===== config.mk =====
export PLATFORM = asap7
export DESIGN_NAME = sprite_addr_seq
export DESIGN_NICKNAME = d
export VERILOG_FILES = /design/src/rtl/sprite_addr_seq.sv
export SDC_FILE = /design/constraint.sdc
export NUM_CORES = 1
export LEC_CHECK = 0
export ABC_AREA = 1
export BUFFER_PORTS_ARGS = -buffer_cell BUFx2_ASAP7_75t_R
export CORE_ASPECT_RATIO = 0.8
export CORE_MARGIN = 1.2
export CORE_UTILIZATION = 60
export CORNER = BC
export DETAILED_ROUTE_END_ITERATION = 7
export PLACE_DENSITY = 0.83
export SYNTH_ARGS = -nofsm -noshare
export SYNTH_HDL_FRONTEND = slang
export SYNTH_SLANG_ARGS = --single-unit
export TNS_END_PERCENT = 5

===== constraint.sdc =====
# times in ps, capacitances in fF
create_clock -name vga_clk -period 970 [get_ports vga_clk]
set_input_delay 145.5 -clock vga_clk [delete_from_list [all_inputs] [get_ports vga_clk]]
set_output_delay 145.5 -clock vga_clk [all_outputs]
set_load 0.5 [all_outputs]

===== src/rtl/sprite_addr_seq.sv =====
// Sprite ROM address sequencer: maps raster coordinates to a registered ROM address and
// sprite_on flag, and steps animation frames on vsync falls so frames never tear.
module sprite_addr_seq #(
  parameter int SPR_W  = 96,
  parameter int SPR_H  = 112,
  parameter int FRAMES = 4,
  parameter int HOLD   = 6,
  parameter int ADDR_W = 16
) (
  input  logic                     vga_clk,
  input  logic                     reset,
  input  logic                     vsync,
  input  logic [9:0]               draw_x,
  input  logic [9:0]               draw_y,
  input  logic [9:0]               pos_x,
  input  logic [9:0]               pos_y,
  input  logic                     mirror,
  input  logic                     play,
  input  logic                     loop,
  output logic [ADDR_W-1:0]        rom_address,
  output logic                     sprite_on,
  output logic [(FRAMES > 1 ? $clog2(FRAMES) : 1)-1:0] frame,
  output logic                     busy,
  output logic                     done
);

  localparam int FW = (FRAMES > 1) ? $clog2(FRAMES) : 1;
  localparam int HW = (HOLD > 1) ? $clog2(HOLD) : 1;

  localparam logic [FW-1:0]     FRAME_LAST = FW'(FRAMES - 1);
  localparam logic [HW-1:0]     HOLD_LAST  = HW'(HOLD - 1);
  localparam logic [ADDR_W-1:0] FRAME_SIZE = ADDR_W'(SPR_W * SPR_H);
  localparam logic [ADDR_W-1:0] ROW_SIZE   = ADDR_W'(SPR_W);

  typedef enum logic [1:0] {
    S_IDLE,
    S_PLAY,
    S_DONE
  } state_t;

  state_t              state_q, state_d;
  logic                vsync_q;
  logic                frame_tick;
  logic [FW-1:0]       frame_q, frame_d;
  logic [HW-1:0]       hold_q, hold_d;
  logic                busy_q, busy_d;
  logic                done_q, done_d;
  logic [9:0]          pos_x_q, pos_x_d;
  logic [9:0]          pos_y_q, pos_y_d;
  logic                mirror_q, mirror_d;
  logic [ADDR_W-1:0]   rom_address_q, rom_address_d;
  logic                sprite_on_q, sprite_on_d;

  logic [10:0]         x_end, y_end;
  logic                in_box;
  logic [9:0]          rx, ry, col;

  assign frame_tick = vsync_q & ~vsync;

  // Position and mirror are only taken at the field boundary so a sprite never shears mid-field.
  always_comb begin
    pos_x_d  = pos_x_q;
    pos_y_d  = pos_y_q;
    mirror_d = mirror_q;
    if (frame_tick) begin
      pos_x_d  = pos_x;
      pos_y_d  = pos_y;
      mirror_d = mirror;
    end
  end

  always_comb begin
    state_d = state_q;
    frame_d = frame_q;
    hold_d  = hold_q;
    busy_d  = busy_q;
    done_d  = 1'b0;
    case (state_q)
      S_IDLE: begin
        if (play) begin
          state_d = S_PLAY;
          frame_d = '0;
          hold_d  = '0;
          busy_d  = 1'b1;
        end
      end
      S_PLAY: begin
        if (frame_tick) begin
          if (hold_q < HOLD_LAST) begin
            hold_d = hold_q + HW'(1);
          end else begin
            hold_d = '0;
            if (frame_q < FRAME_LAST) begin
              frame_d = frame_q + FW'(1);
            end else if (loop) begin
              frame_d = '0;
            end else begin
              state_d = S_DONE;
              frame_d = '0;
              busy_d  = 1'b0;
              done_d  = 1'b1;
            end
          end
        end
      end
      S_DONE: begin
        state_d = S_IDLE;
        busy_d  = 1'b0;
      end
      default: begin
        state_d = S_IDLE;
        frame_d = '0;
        hold_d  = '0;
        busy_d  = 1'b0;
      end
    endcase
  end

  // Box edges are formed in 11 bits so a sprite near column/row 1023 clips instead of wrapping.
  always_comb begin
    x_end  = {1'b0, pos_x_q} + 11'(SPR_W);
    y_end  = {1'b0, pos_y_q} + 11'(SPR_H);
    in_box = (draw_x >= pos_x_q) && ({1'b0, draw_x} < x_end) &&
             (draw_y >= pos_y_q) && ({1'b0, draw_y} < y_end);
    rx  = draw_x - pos_x_q;
    ry  = draw_y - pos_y_q;
    col = mirror_q ? (10'(SPR_W - 1) - rx) : rx;
    rom_address_d = '0;
    if (in_box) begin
      rom_address_d = ADDR_W'(frame_q) * FRAME_SIZE + ADDR_W'(ry) * ROW_SIZE + ADDR_W'(col);
    end
    sprite_on_d = in_box;
  end

  always_ff @(posedge vga_clk or posedge reset) begin
    if (reset) begin
      state_q       <= S_IDLE;
      vsync_q       <= 1'b1;
      frame_q       <= '0;
      hold_q        <= '0;
      busy_q        <= 1'b0;
      done_q        <= 1'b0;
      pos_x_q       <= '0;
      pos_y_q       <= '0;
      mirror_q      <= 1'b0;
      rom_address_q <= '0;
      sprite_on_q   <= 1'b0;
    end else begin
      state_q       <= state_d;
      vsync_q       <= vsync;
      frame_q       <= frame_d;
      hold_q        <= hold_d;
      busy_q        <= busy_d;
      done_q        <= done_d;
      pos_x_q       <= pos_x_d;
      pos_y_q       <= pos_y_d;
      mirror_q      <= mirror_d;
      rom_address_q <= rom_address_d;
      sprite_on_q   <= sprite_on_d;
    end
  end

  assign rom_address = rom_address_q;
  assign sprite_on   = sprite_on_q;
  assign frame       = frame_q;
  assign busy        = busy_q;
  assign done        = done_q;

endmodule


### Word level (Yosys, flattened, before mapping)

Cells that the tools add are included.

* add/sub/neg operators: 9
* multiply operators: 2
* magnitude comparators: 6
* eq/ne operators: 7
* multiplexer cells: 28
* bitwise gates (word level): 3
* reductions and logical operators: 7

Operator list (count)
* $add 10x7->11 const B: 2
* $lt 10x11->1: 2
* $ge 10x10->1: 2
* $sub 10x10->10: 2
* $mux 2: 9
* $add 16x10->16: 1
* $add 16x16->16: 1
* $mux 16: 1
* $mul 10x2->11 const B: 1
* $mux 1: 10
* $mux 10: 1
* $ne 2x2->1 const B: 5
* $sub 7x10->10 const A: 1
* $mux 3: 3
* $pmux 3 s3: 1
* $mul 2x5->7 const B: 1
* $pmux 2 s3: 1
* $reduce_and 5->1: 1
* $pmux 2 s2: 1
* $reduce_and 4->1: 1
* $add 3x1->3 const B: 1
* $logic_and 1x1->1: 3
* $lt 3x3->1 const B: 1
* $reduce_and 3->1: 1
* 8 further kinds: 9

* register bits: 48
* input bits: 46
* output and inout bits: 21
* word-level logic and storage cells: 73

### Longest topological paths before layout

Gate-level depths: netlist (run 1).

* depth in word-level cells: 6
* gate-level depth with buffers: 24
* depth with buffers taken out: 24

### Worst setup path before layout (run 1)

Ideal clock, no wire load.

* path kind: input-to-reg
* start: input draw_x[0]
* end: register rom_address_q[14] (netlist: rom_address[14])
* setup time: 15.0 ps
* data arrival time: 556.9 ps
* required time: 955.0 ps
* setup slack: 398.1 ps
* stages: 24
* path buffers: 0
* path through: OR2x2 > FAx1 > INVx1 > FAx1 > NOR2x1 > OAI21x1 > XOR2x2 > INVx1 > NAND2x1 > XOR2x2 > XOR2x2 > AND2x2 > INVx1 > FAx1 > INVx1 > FAx1 > FAx1 > INVx1 > OAI21x1 > AOI21x1 > NAND2x1 > AOI21x1 > OAI21x1 > NOR2x2

* cells in the longest elaborated chain, start to end: 5
* elaborated cells on any way between the ends: 10
* classes of those cells: add/sub: 3; order compare: 2; mux: 2; reduce/logical: 3

RTL lines
* start: declaration: line 13 `input logic [9:0] draw_x,`
* $sub 10x10->10, or another cell as far along: line 125 `rx = draw_x - pos_x_q;`
* $sub 7x10->10 / $logic_and 1x1->1 (equally long branches): line 127, 123
* $mux 10 / $logic_and 1x1->1 (equally long branches): line 127, 123
* $add 16x10->16 / $logic_and 1x1->1 (equally long branches): line 130, 124
* $mux 16 *: line 129 `if (in_box) begin`
* named net rom_address_d[14]: line 51 `logic [ADDR_W-1:0] rom_address_q, rom_address_d;`
* end signal: assignment: line 158 `rom_address_q <= rom_address_d;`
* end: declaration: line 51

The timed path passes the listed nets; every way through them passes the cells marked *.
A chain may end at the register's enable or synchronous reset.

### Worst setup path after layout (run 1)

* start: input draw_y[0]
* end: register rom_address_q[14] (netlist: rom_address[14])

* cells in the longest elaborated chain, start to end: 5
* elaborated cells on any way between the ends: 9
* classes of those cells: add/sub: 3; mul: 1; order compare: 2; mux: 1; reduce/logical: 2

RTL lines
* start: declaration: line 14 `input logic [9:0] draw_y,`
* $sub 10x10->10: line 126 `ry = draw_y - pos_y_q;`
* $mul 10x2->11: line 130 `rom_address_d = ADDR_W'(frame_q) * FRAME_SIZE + ADDR_W'(ry) * ROW_SIZE + ADDR_W'(col);`
* $add 16x16->16: line 130
* $add 16x10->16: line 130
* $mux 16 *: line 129
* named net rom_address_d[14]: line 51

Marks and branches as above.

==> impl_metrics.ini, run 1 <==
[critical_path]
critPathLaunchType = input pin
end_kind = flop
critical_path.startpoint = draw_y[0]
ff2ff_setup_slack_ps = 435
crit_chain = BUFx2, NOR2x1, FAx1, OAI21x1, INVx1, OAI21x1, FAx1, INVx1, NOR2x1, NOR2x1, XOR2x2, FAx1, INVx1, FAx1, INVx1, OAI21x1, AOI21x1, NAND2x1, AOI21x1, AND2x4, NOR2x2
cp.required_ps = 1000
r2r-end = rom_address[14]$_DFF_PP0_
r2r-start = pos_y_q[0]$_DFFE_PP0P_
cp_data_arrival_time_ps = 622
slowest_stage = FAx1
crit_path_end = rom_address[14]$_DFF_PP0_
reg2reg_depth = 20
crit_type = input pin to flop
cp_max_fo = 5
slowest_delay_ps = 94

[layout]
area_delta_synth_final_pct = 11.5
nets = 749
final_cells = 765
fillCellCount = 605
antenna_cells = 0
seq_area_um2 = 17.8
drive_above_1_share_pct = 26.3
multi_input_area_um2 = 47.6

[timing]
fin_skew_ps = 3.50
hold_viol = 0
fin_tns_setup_ps = 0
maxSlewHeadroom_pct = 18.9
final_max_slew_viol_count = 0
layout_setup_ws_ps = 378
setup_viol = 0
rsz0062_at_grt = no
fmax_mhz = 1690
tightest_slew_ps = 260
fin_crit_ps = 592
period_share_pct = 61.0
whs_ps = 52.9

[clock_tree]
clock-sinks = 47
cts.path.max_buffers = 2
clock_latency_ps = 44
numCtsBuffers = 5
htree_levels = 2
cts_tree = built
cts_setup_buffers = 0
path_clk_slew_ps = 19
cts_root_buffer = BUFx4
postCtsHoldBufs = 0
cts_resized = 0

[global_route]
overflow = 0
grt_usage_pct = 8.25
grt_pass1_vias = 4564
grt_start_max_net_pins = 48
grt_pass1_wl_um = 1980

[synth]
ys_top_cells_by_count = 93 x INVx1, 91 x NOR2x1, 62 x NAND2x1
synth_seq_cells = 47
synthArstFlopShare_pct = 100
seq_area_frac_synth_pct = 24.9
synth_top_area_share_pct = 24.9
synthCells = 591
synth_area_um2 = 71.5
synth_ff_type = DFFASRHQNx1
synth_cell_type_count = 37
synth_top_area_cell = DFFASRHQNx1
synth_warnings = 1
synth_area_per_cell_um2 = 0.121
yosysMostFrequentCell = INVx1
synth_area_leaders = DFFASRHQNx1 25%, NOR2x1 11%, XOR2x2 9.4%

[detailed_routing]
drcViolationCount = 0
drt_iter0_markers = 106
avgRoutedWirePerCell_um = 1.49
vias = 4683
wl_um = 1140
firstDrtPassIters = 3
vias_per_cell = 6.12
drtAntennaViolNets = 0

[placed_design]
pre_cts_slack_ps = 329
port_buffers = 66
place.gp.congestion = 0.569
hpwl_um = 1010
dp_cells = 757

[power_and_ir_drop]
p_leak_nw = 44.0
p_per_area_mw_per_mm2 = 7360
ir_drop_mv = 2.09

[die]
die_w_um = 14.6
dieArea_um2 = 178
coreArea_um2 = 115
std_cell_rows = 35
io_pins = 67
start_util_pct = 62.3
fp.dieH_um = 12.2

[worst_hold_path]
hp-class = flop to flop

[outcome]
status = finished clean

[flow_run]
cap_violations = 0
[layer usage]
metal	global-route usage (%)	wire [um]	part of all wire [%]	vias to the layer above
M1	-	-	-	1988
M2	18.7	442	39	2492
M3	16.5	557	49	173
M4	3.26	109	9.5	30
M5	1.77	32	2.8	0
M6	0	0	0	0
M7	0	0	0	-
[power by group]
group,switching (mW),total (mW),internal (mW)
clock,0.0222,0.0442,0.0219
sequential,0.0176,0.0902,0.0726
combinational,0.269,0.453,0.183
[logic make-up after synthesis]
logic type / after synthesis / synth area share [%]
AND/OR/NAND/NOR: 215 / 28.8
AO/OA/AOI/OAI: 148 / 22.7
buffers and inverters: 115 / 8.44
XOR/XNOR: 54 / 12.1
flip-flops: 47 / 24.9
adder cells (fa/ha/maj): 11 / 2.94
other: 1 / 0.0612
[cell usage in the layout, fill, tap and decap left out, types with 2 or more instances in the layout]
cell type / netlist / final
BUFx4: 0 / 5
INVx2: 4 / 4
AOI211x1: 2 / 2
OAI21x1: 45 / 45
XOR2x2: 42 / 42
INVx1: 93 / 93
AO22x1: 2 / 2
TIEHIx1: 1 / 47
NOR3x1: 2 / 2
OR2x2: 4 / 4
AND3x1: 8 / 8
AOI21x1: 46 / 46
OR4x1: 4 / 4
AOI22x1: 2 / 2
NOR2x1: 91 / 91
AO21x1: 39 / 39
AND2x2: 18 / 18
OA21x2: 9 / 9
NOR2x2: 7 / 7
NAND3x1: 9 / 9
DFFASRHQNx1: 47 / 47
BUFx2: 9 / 68
NAND2x2: 7 / 7
NAND2x1: 62 / 62
XNOR2x2: 11 / 11
MAJx2: 2 / 2
FAx1: 9 / 9
[critical path: cells and delay by family]
family	cells	cell delay, ps
adders and majority gates	4	199
and+or+nand+nor	6	83
xor gates and xnor gates	1	27
AOI/OAI and AO/OA	5	68
buffers and inverters	5	96
[final cells by class]
class	instances	share of cell area, %
Multi-Input combinational cell	428	59.7
Tap cell	70	2.56
Timing Repair Buffer	67	6.15
Sequential cell	47	22.4
Tie cell	47	2.58
Clock buffer	8	1.12
Inverter	98	5.51
[metrics by stage]
step / instance area [um2] / power, mW / utilization [%]
final: 79.7 / 0.587 / 69.4
after global routing: 79.7 / 0.615 / 69.4
after CTS: 79.7 / 0.591 / 69.4
after detailed placement: 78.8 / 0.547 / 68.6
after global placement: 78.8 / 0.540 / 68.6
after floorplan: 73.5 / 0.510 / -
[sequential cells by signal, summed over array words and instances (netlist names)]
| name | count |
|---|---|
| pos_y_q | 10 |
| done | 1 |
| vsync_q | 1 |
| state_q | 1 |
| frame | 2 |
| mirror_q | 1 |
| pos_x_q | 10 |
| hold_q | 3 |
| sprite_on | 1 |
| rom_address | 16 |
| busy | 1 |
[worst min-delay path by stage]
| stage | start | endpoint | slack, ps | depth (start not counted) |
|---|---|---|---|---|
| 3_5_place_dp | hold_q[1]$_DFFE_PP0P_ | hold_q[1]$_DFFE_PP0P_ | 53 | 2 |
| 2_1_floorplan | hold_q[1]$_DFFE_PP0P_ | hold_q[1]$_DFFE_PP0P_ | 50 | 2 |
| 3_3_place_gp | hold_q[1]$_DFFE_PP0P_ | hold_q[1]$_DFFE_PP0P_ | 51 | 2 |
| 6_report | hold_q[1]$_DFFE_PP0P_ | hold_q[1]$_DFFE_PP0P_ | 53 | 2 |
| 4_1_cts | hold_q[1]$_DFFE_PP0P_ | hold_q[1]$_DFFE_PP0P_ | 53 | 2 |
| 5_1_grt | hold_q[1]$_DFFE_PP0P_ | hold_q[1]$_DFFE_PP0P_ | 55 | 2 |
No activity file was read; power rests on OpenSTA's default activity.
==> run 2: changes to the inputs <==
Settings changed: CORE_UTILIZATION 60 to 54, PLACE_DENSITY 0.83 to 0.79.
Clock period 970 ps to 540 ps, I/O delays scaled along.
==> impl_metrics.ini, run 2 (synthesis results as in run 1) <==
[outcome]
status = finished clean

[global_route]
overflow = 0
grt_usage_pct = 7.52
grt_start_max_net_pins = 48
grt_pass1_wl_um = 1990
grt_pass1_vias = 4563

[clock_tree]
cts_setup_buffers = 0
clock_latency_ps = 45
postCtsHoldBufs = 0
cts.path.max_buffers = 2
path_clk_slew_ps = 21
htree_levels = 2
clock-sinks = 47
cts_root_buffer = BUFx4
cts_resized = 0
cts_tree = built
numCtsBuffers = 5

[timing]
hold_viol = 0
tightest_slew_ps = 112
fin_crit_ps = 506
maxSlewHeadroom_pct = 65.1
fmax_mhz = 1980
final_max_slew_viol_count = 0
rsz0062_at_grt = no
period_share_pct = 93.7
setup_viol = 0
fin_skew_ps = 3.35

[layout]
area_delta_synth_final_pct = 11.9
antenna_cells = 0
final_common_cell = INVx1
final_cells = 773
nets = 753
layout_common_cells = 93 x INVx1, 91 x NOR2x1, 66 x BUFx2, 62 x NAND2x1
finalInstanceArea_um2 = 80.0
largest_reg_flops = 16
drive_above_1_share_pct = 26.8

[critical_path]
cp_max_fo = 4
crit_type = flop to flop
crit_family = adder cells
critPathLaunchType = flop
slowest_delay_ps = 54
cp_data_arrival_time_ps = 537
slowest_stage = DFFASRHQNx1
cp.required_ps = 571
end_kind = flop
crit_chain = OR2x2, FAx1, INVx1, FAx1, NOR2x1, OAI21x1, OAI21x1, XOR2x2, NOR2x1, INVx1, AND3x1, NOR2x1, XOR2x2, FAx1, INVx1, FAx1, INVx1, OAI21x1, AOI21x1, NAND2x1, AOI21x1, AND2x4, NOR2x2
crit_buf_inv = 4

[die]
io_pins = 67
die_w_um = 15.3
coreArea_um2 = 128
start_util_pct = 55.9
fp.dieH_um = 12.7
std_cell_rows = 37
dieArea_um2 = 194

[detailed_routing]
avgRoutedWirePerCell_um = 1.47
vias = 4813
drtAntennaViolNets = 0
drcViolationCount = 0
wl_um = 1140
wl_m3_um = 525
firstDrtPassIters = 4
wl_m2_um = 482
wl_m4_um = 99
vias_per_cell = 6.23
drt_iter0_markers = 97

[placed_design]
place.gp.congestion = 0.577
dp_cells = 765
port_buffers = 66
hpwl_um = 996
postPlaceCellArea_um2 = 79.3

[power_and_ir_drop]
seqPwrFrac_pct = 15.4
p_sw_mw = 0.561
share_comb_of_total_power_pct = 77.9
p_per_area_mw_per_mm2 = 13100
power.share.switching_pct = 53.4
p_leak_nw = 44.2
cell_internal_pwr_mw = 0.490
ir_drop_mv = 3.49
power_mw = 1.05
clockPowerShare_pct = 6.7

[flow_run]
cap_violations = 0

[worst_hold_path]
hp-class = input pin to flop
==> run 2: cell count changes in the layout (fill, tap and decap cells not counted) <==
cell,delta
BUFx3,+4
INVx4,+1
BUFx2,-2
BUFx12,-1
INVx3,+2
==> run 2: stage by stage <==
stage	setup TNS (ps)	hold WS [ps]	setup slack, ps	util, %
finish	0	34.6	33.8	62.6
global route	0	33.3	9.77	62.6
CTS	0	34.5	31.2	62.6
floorplan	0	50.2	32.6	-
detailed placement	-4.14	53.5	-4.03	62.0
global placement	0	51.3	6.22	62.0
==> run 2: layer usage <==
metal	GRT usage, %	part of all wire, %
M2	18.7	42
M3	14.1	46
M4	2.68	8.7
M5	1.48	2.4
M6	0	0
M7	0	0
==> run 2: power by group through the flow <==
| stage | registers [mW] | clock network, mW | logic (mW) |
|---|---|---|---|
| 2_1_floorplan | 0.150 | 0 | 0.767 |
| 3_3_place_gp | 0.164 | 0 | 0.812 |
| 3_5_place_dp | 0.165 | 0 | 0.823 |
| 4_1_cts | 0.162 | 0.0707 | 0.824 |
| 5_1_grt | 0.164 | 0.0753 | 0.863 |
| 6_report | 0.162 | 0.0702 | 0.819 |
==> run 2: final timing paths <==
check                           cells after the start                         to  slack, ps                   start
worst max-delay path                               23  rom_address[14]$_DFF_PP0_         34  pos_x_q[0]$_DFFE_PP0P_
worst min-delay path                                1          vsync_q$_DFF_PP1_         35                   vsync
worst max register to register                     23  rom_address[14]$_DFF_PP0_         34  pos_x_q[0]$_DFFE_PP0P_
worst min register to register                      2      hold_q[1]$_DFFE_PP0P_         54   hold_q[1]$_DFFE_PP0P_
max in group asynchronous                           3          vsync_q$_DFF_PP1_        421                   reset
min in group asynchronous                           3        sprite_on$_DFF_PP0_         67                   reset
==> run 2: layout make-up <==
| cell class | count | area (um2) |
|---|---|---|
| clock buffer | 5 | 0.510 |
| clock inverter | 3 | 0.233 |
| fill | 683 | 47.8 |
| inverter | 98 | 4.39 |
| multi-input combinational | 428 | 47.6 |
| sequential | 47 | 17.8 |
| tap | 74 | 2.16 |
| tie | 47 | 2.06 |
| timing repair buffer | 71 | 5.25 |
==> run 3: changes to the inputs <==
Settings changed: ABC_AREA 1 to default, CORE_UTILIZATION 54 to 55, PLACE_DENSITY 0.79 to 0.8.
==> impl_metrics.ini, run 3 <==
[clock_tree]
clock-sinks = 47
path_clk_slew_ps = 25
numCtsBuffers = 5
postCtsHoldBufs = 0
cts.path.max_buffers = 2
cts_root_buffer = BUFx4
cts_resized = 0
clock_latency_ps = 45
cts_tree = built
htree_levels = 2

[critical_path]
r2r-start = pos_x_q[0]$_DFFE_PP0P_
crit_chain = OR2x2, FAx1, INVx1, FAx1, MAJx2, AO221x1, BUFx3, NAND3x1, NAND2x1, AND2x2, AO21x1, XNOR2x2, FAx1, INVx1, FAx1, OR2x2, OR3x1, AND5x1, AO21x1, AO32x1, AO211x2, AND3x2
cp_max_fo = 4
slowest_delay_ps = 48
crit_family = simple AND/OR/NAND/NOR gates
reg2reg_depth = 22
cp.required_ps = 570
cp_data_arrival_time_ps = 556
ff2ff_setup_slack_ps = 14
critPathLaunchType = flop
r2r-end = rom_address[14]$_DFF_PP0_
crit_type = flop to flop
slowest_stage = DFFASRHQNx1
critical_path.most_common_cell = FAx1
end_kind = flop
crit_buf_inv = 3

[layout]
layout_common_cells = 67 x BUFx2, 58 x INVx1, 50 x AND2x2, 47 x DFFASRHQNx1, 47 x TIEHIx1
antenna_cells = 0
final_cells = 793
nets = 771
final_common_cell = BUFx2
largest_reg_flops = 16
finalInstanceArea_um2 = 85.9
area_delta_synth_final_pct = 12.3
drive_above_1_share_pct = 44.2

[synth]
synth_area_leaders = DFFASRHQNx1 23%, XNOR2x2 9.2%, AND2x2 5.7%
synth_top_area_cell = DFFASRHQNx1
synth_ff_type = DFFASRHQNx1
synth_area_um2 = 76.5
synthArstFlopShare_pct = 100
synth_cell_type_count = 45
synthCells = 604
seq_area_frac_synth_pct = 23.3
synth_seq_cells = 47
synth_warnings = 1
ys_top_cells_by_count = 58 x INVx1, 50 x AND2x2, 47 x DFFASRHQNx1
yosysMostFrequentCell = INVx1
synth_area_per_cell_um2 = 0.127
synth_top_area_share_pct = 23.3

[detailed_routing]
wl_um = 1470
drtAntennaViolNets = 0
avgRoutedWirePerCell_um = 1.85
wl_m4_um = 158
highest_layer = M5
vias_per_cell = 7.38
firstDrtPassIters = 6
wl_m3_um = 686
drt_iter0_markers = 103
drcViolationCount = 0
wl_m2_um = 589
vias = 5854

[die]
fp.dieH_um = 12.9
io_pins = 67
std_cell_rows = 38
dieArea_um2 = 202
die_w_um = 15.6
start_util_pct = 56.8
coreArea_um2 = 135

[timing]
period_share_pct = 97.5
final_max_slew_viol_count = 0
tightest_slew_ps = 177
fin_crit_ps = 526
fin_tns_setup_ps = 0
setup_viol = 0
whs_ps = 42.8
fmax_mhz = 1900
fin_skew_ps = 4.80
rsz0062_at_grt = no
maxSlewHeadroom_pct = 44.6
hold_viol = 0

[power_and_ir_drop]
ir_drop_mv = 4.80
power_mw = 1.11
p_per_area_mw_per_mm2 = 12900
p_leak_nw = 52.5

[global_route]
grt_pass1_wl_um = 2420
overflow = 0
grt_start_max_net_pins = 29
grt_pass1_vias = 5252
grt_usage_pct = 8.83

[placed_design]
hpwl_um = 1230
place.gp.congestion = 0.593
port_buffers = 66
postPlaceCellArea_um2 = 85.0
dp_cells = 783

[worst_hold_path]
hold_depth = 1
hp-class = input pin to flop
hold_path_startpoint = vsync
whs_endpoint = vsync_q$_DFF_PP1_

[flow_run]
cap_violations = 0

[outcome]
status = finished clean
run 3: cell types whose count changed after synthesis, moves of 27 or more:
cell,change
AOI21x1,-35
XNOR2x2,+33
OR3x1,+35
INVx1,-35
NOR2x1,-75
XOR2x2,-28
OA21x2,+27
AND2x2,+32
OAI21x1,-31
run 3: metrics by stage:
step | setup slack, ps | util (%)
finish | 13.8 | 63.8
floorplan | -5.02 | -
global placement | -23.3 | 63.1
detailed placement | -33.3 | 63.1
CTS | 6.75 | 63.7
global route | 1.01 | 63.8
run 3: repair_timing:
item	4_1_cts	5_1_grt
endpoints found under the hold margin	0	0
setup endpoints to repair	0	2
setup buffers	0	2
run 3: where the power goes:
part	switching, mW	leakage [nW]	internal [mW]	total, mW
sequential	0.0382	5.31	0.129	0.167
clock	0.0452	0.571	0.0274	0.0726
combinational	0.392	46.6	0.475	0.867
run 3: logic make-up after synthesis:
group / after synthesis / share of synthesized area [%]
simple gates: 217 / 26.2
compound gates: 161 / 25.7
buf+inv: 94 / 7.13
xor+xnor: 60 / 12.6
flops: 47 / 23.3
fa+ha+maj: 24 / 4.97
other cells: 1 / 0.0572
run 3: final cells by class:
cell class,count,area [um2]
timing repair buffer,94,7.26
clock buffer,6,0.583
sequential,47,17.8
tie,47,2.06
fill,736,48.7
multi-input combinational,462,53.2
tap,76,2.22
clock inverter,2,0.190
inverter,59,2.62
run 3: how the worst max path moves through the flow:
stage                                start                        end  slack [ps]  cells after the start
floorplan                        draw_x[0]  rom_address[14]$_DFF_PP0_          -5                     22
global placement                 draw_y[0]  rom_address[14]$_DFF_PP0_         -23                     18
detailed placement               draw_y[0]  rom_address[14]$_DFF_PP0_         -33                     18
CTS                 pos_y_q[0]$_DFFE_PP0P_  rom_address[14]$_DFF_PP0_           7                     17
global route        pos_x_q[0]$_DFFE_PP0P_  rom_address[14]$_DFF_PP0_           1                     22
finish              pos_x_q[0]$_DFFE_PP0P_  rom_address[14]$_DFF_PP0_          14                     22
run 3: metal layers:
layer	GRT usage, %	vias up
M7	0	-
M5	1.53	0
M1	-	2260
M3	16.9	355
M4	2.64	28
M2	22.1	3211
M6	0	0
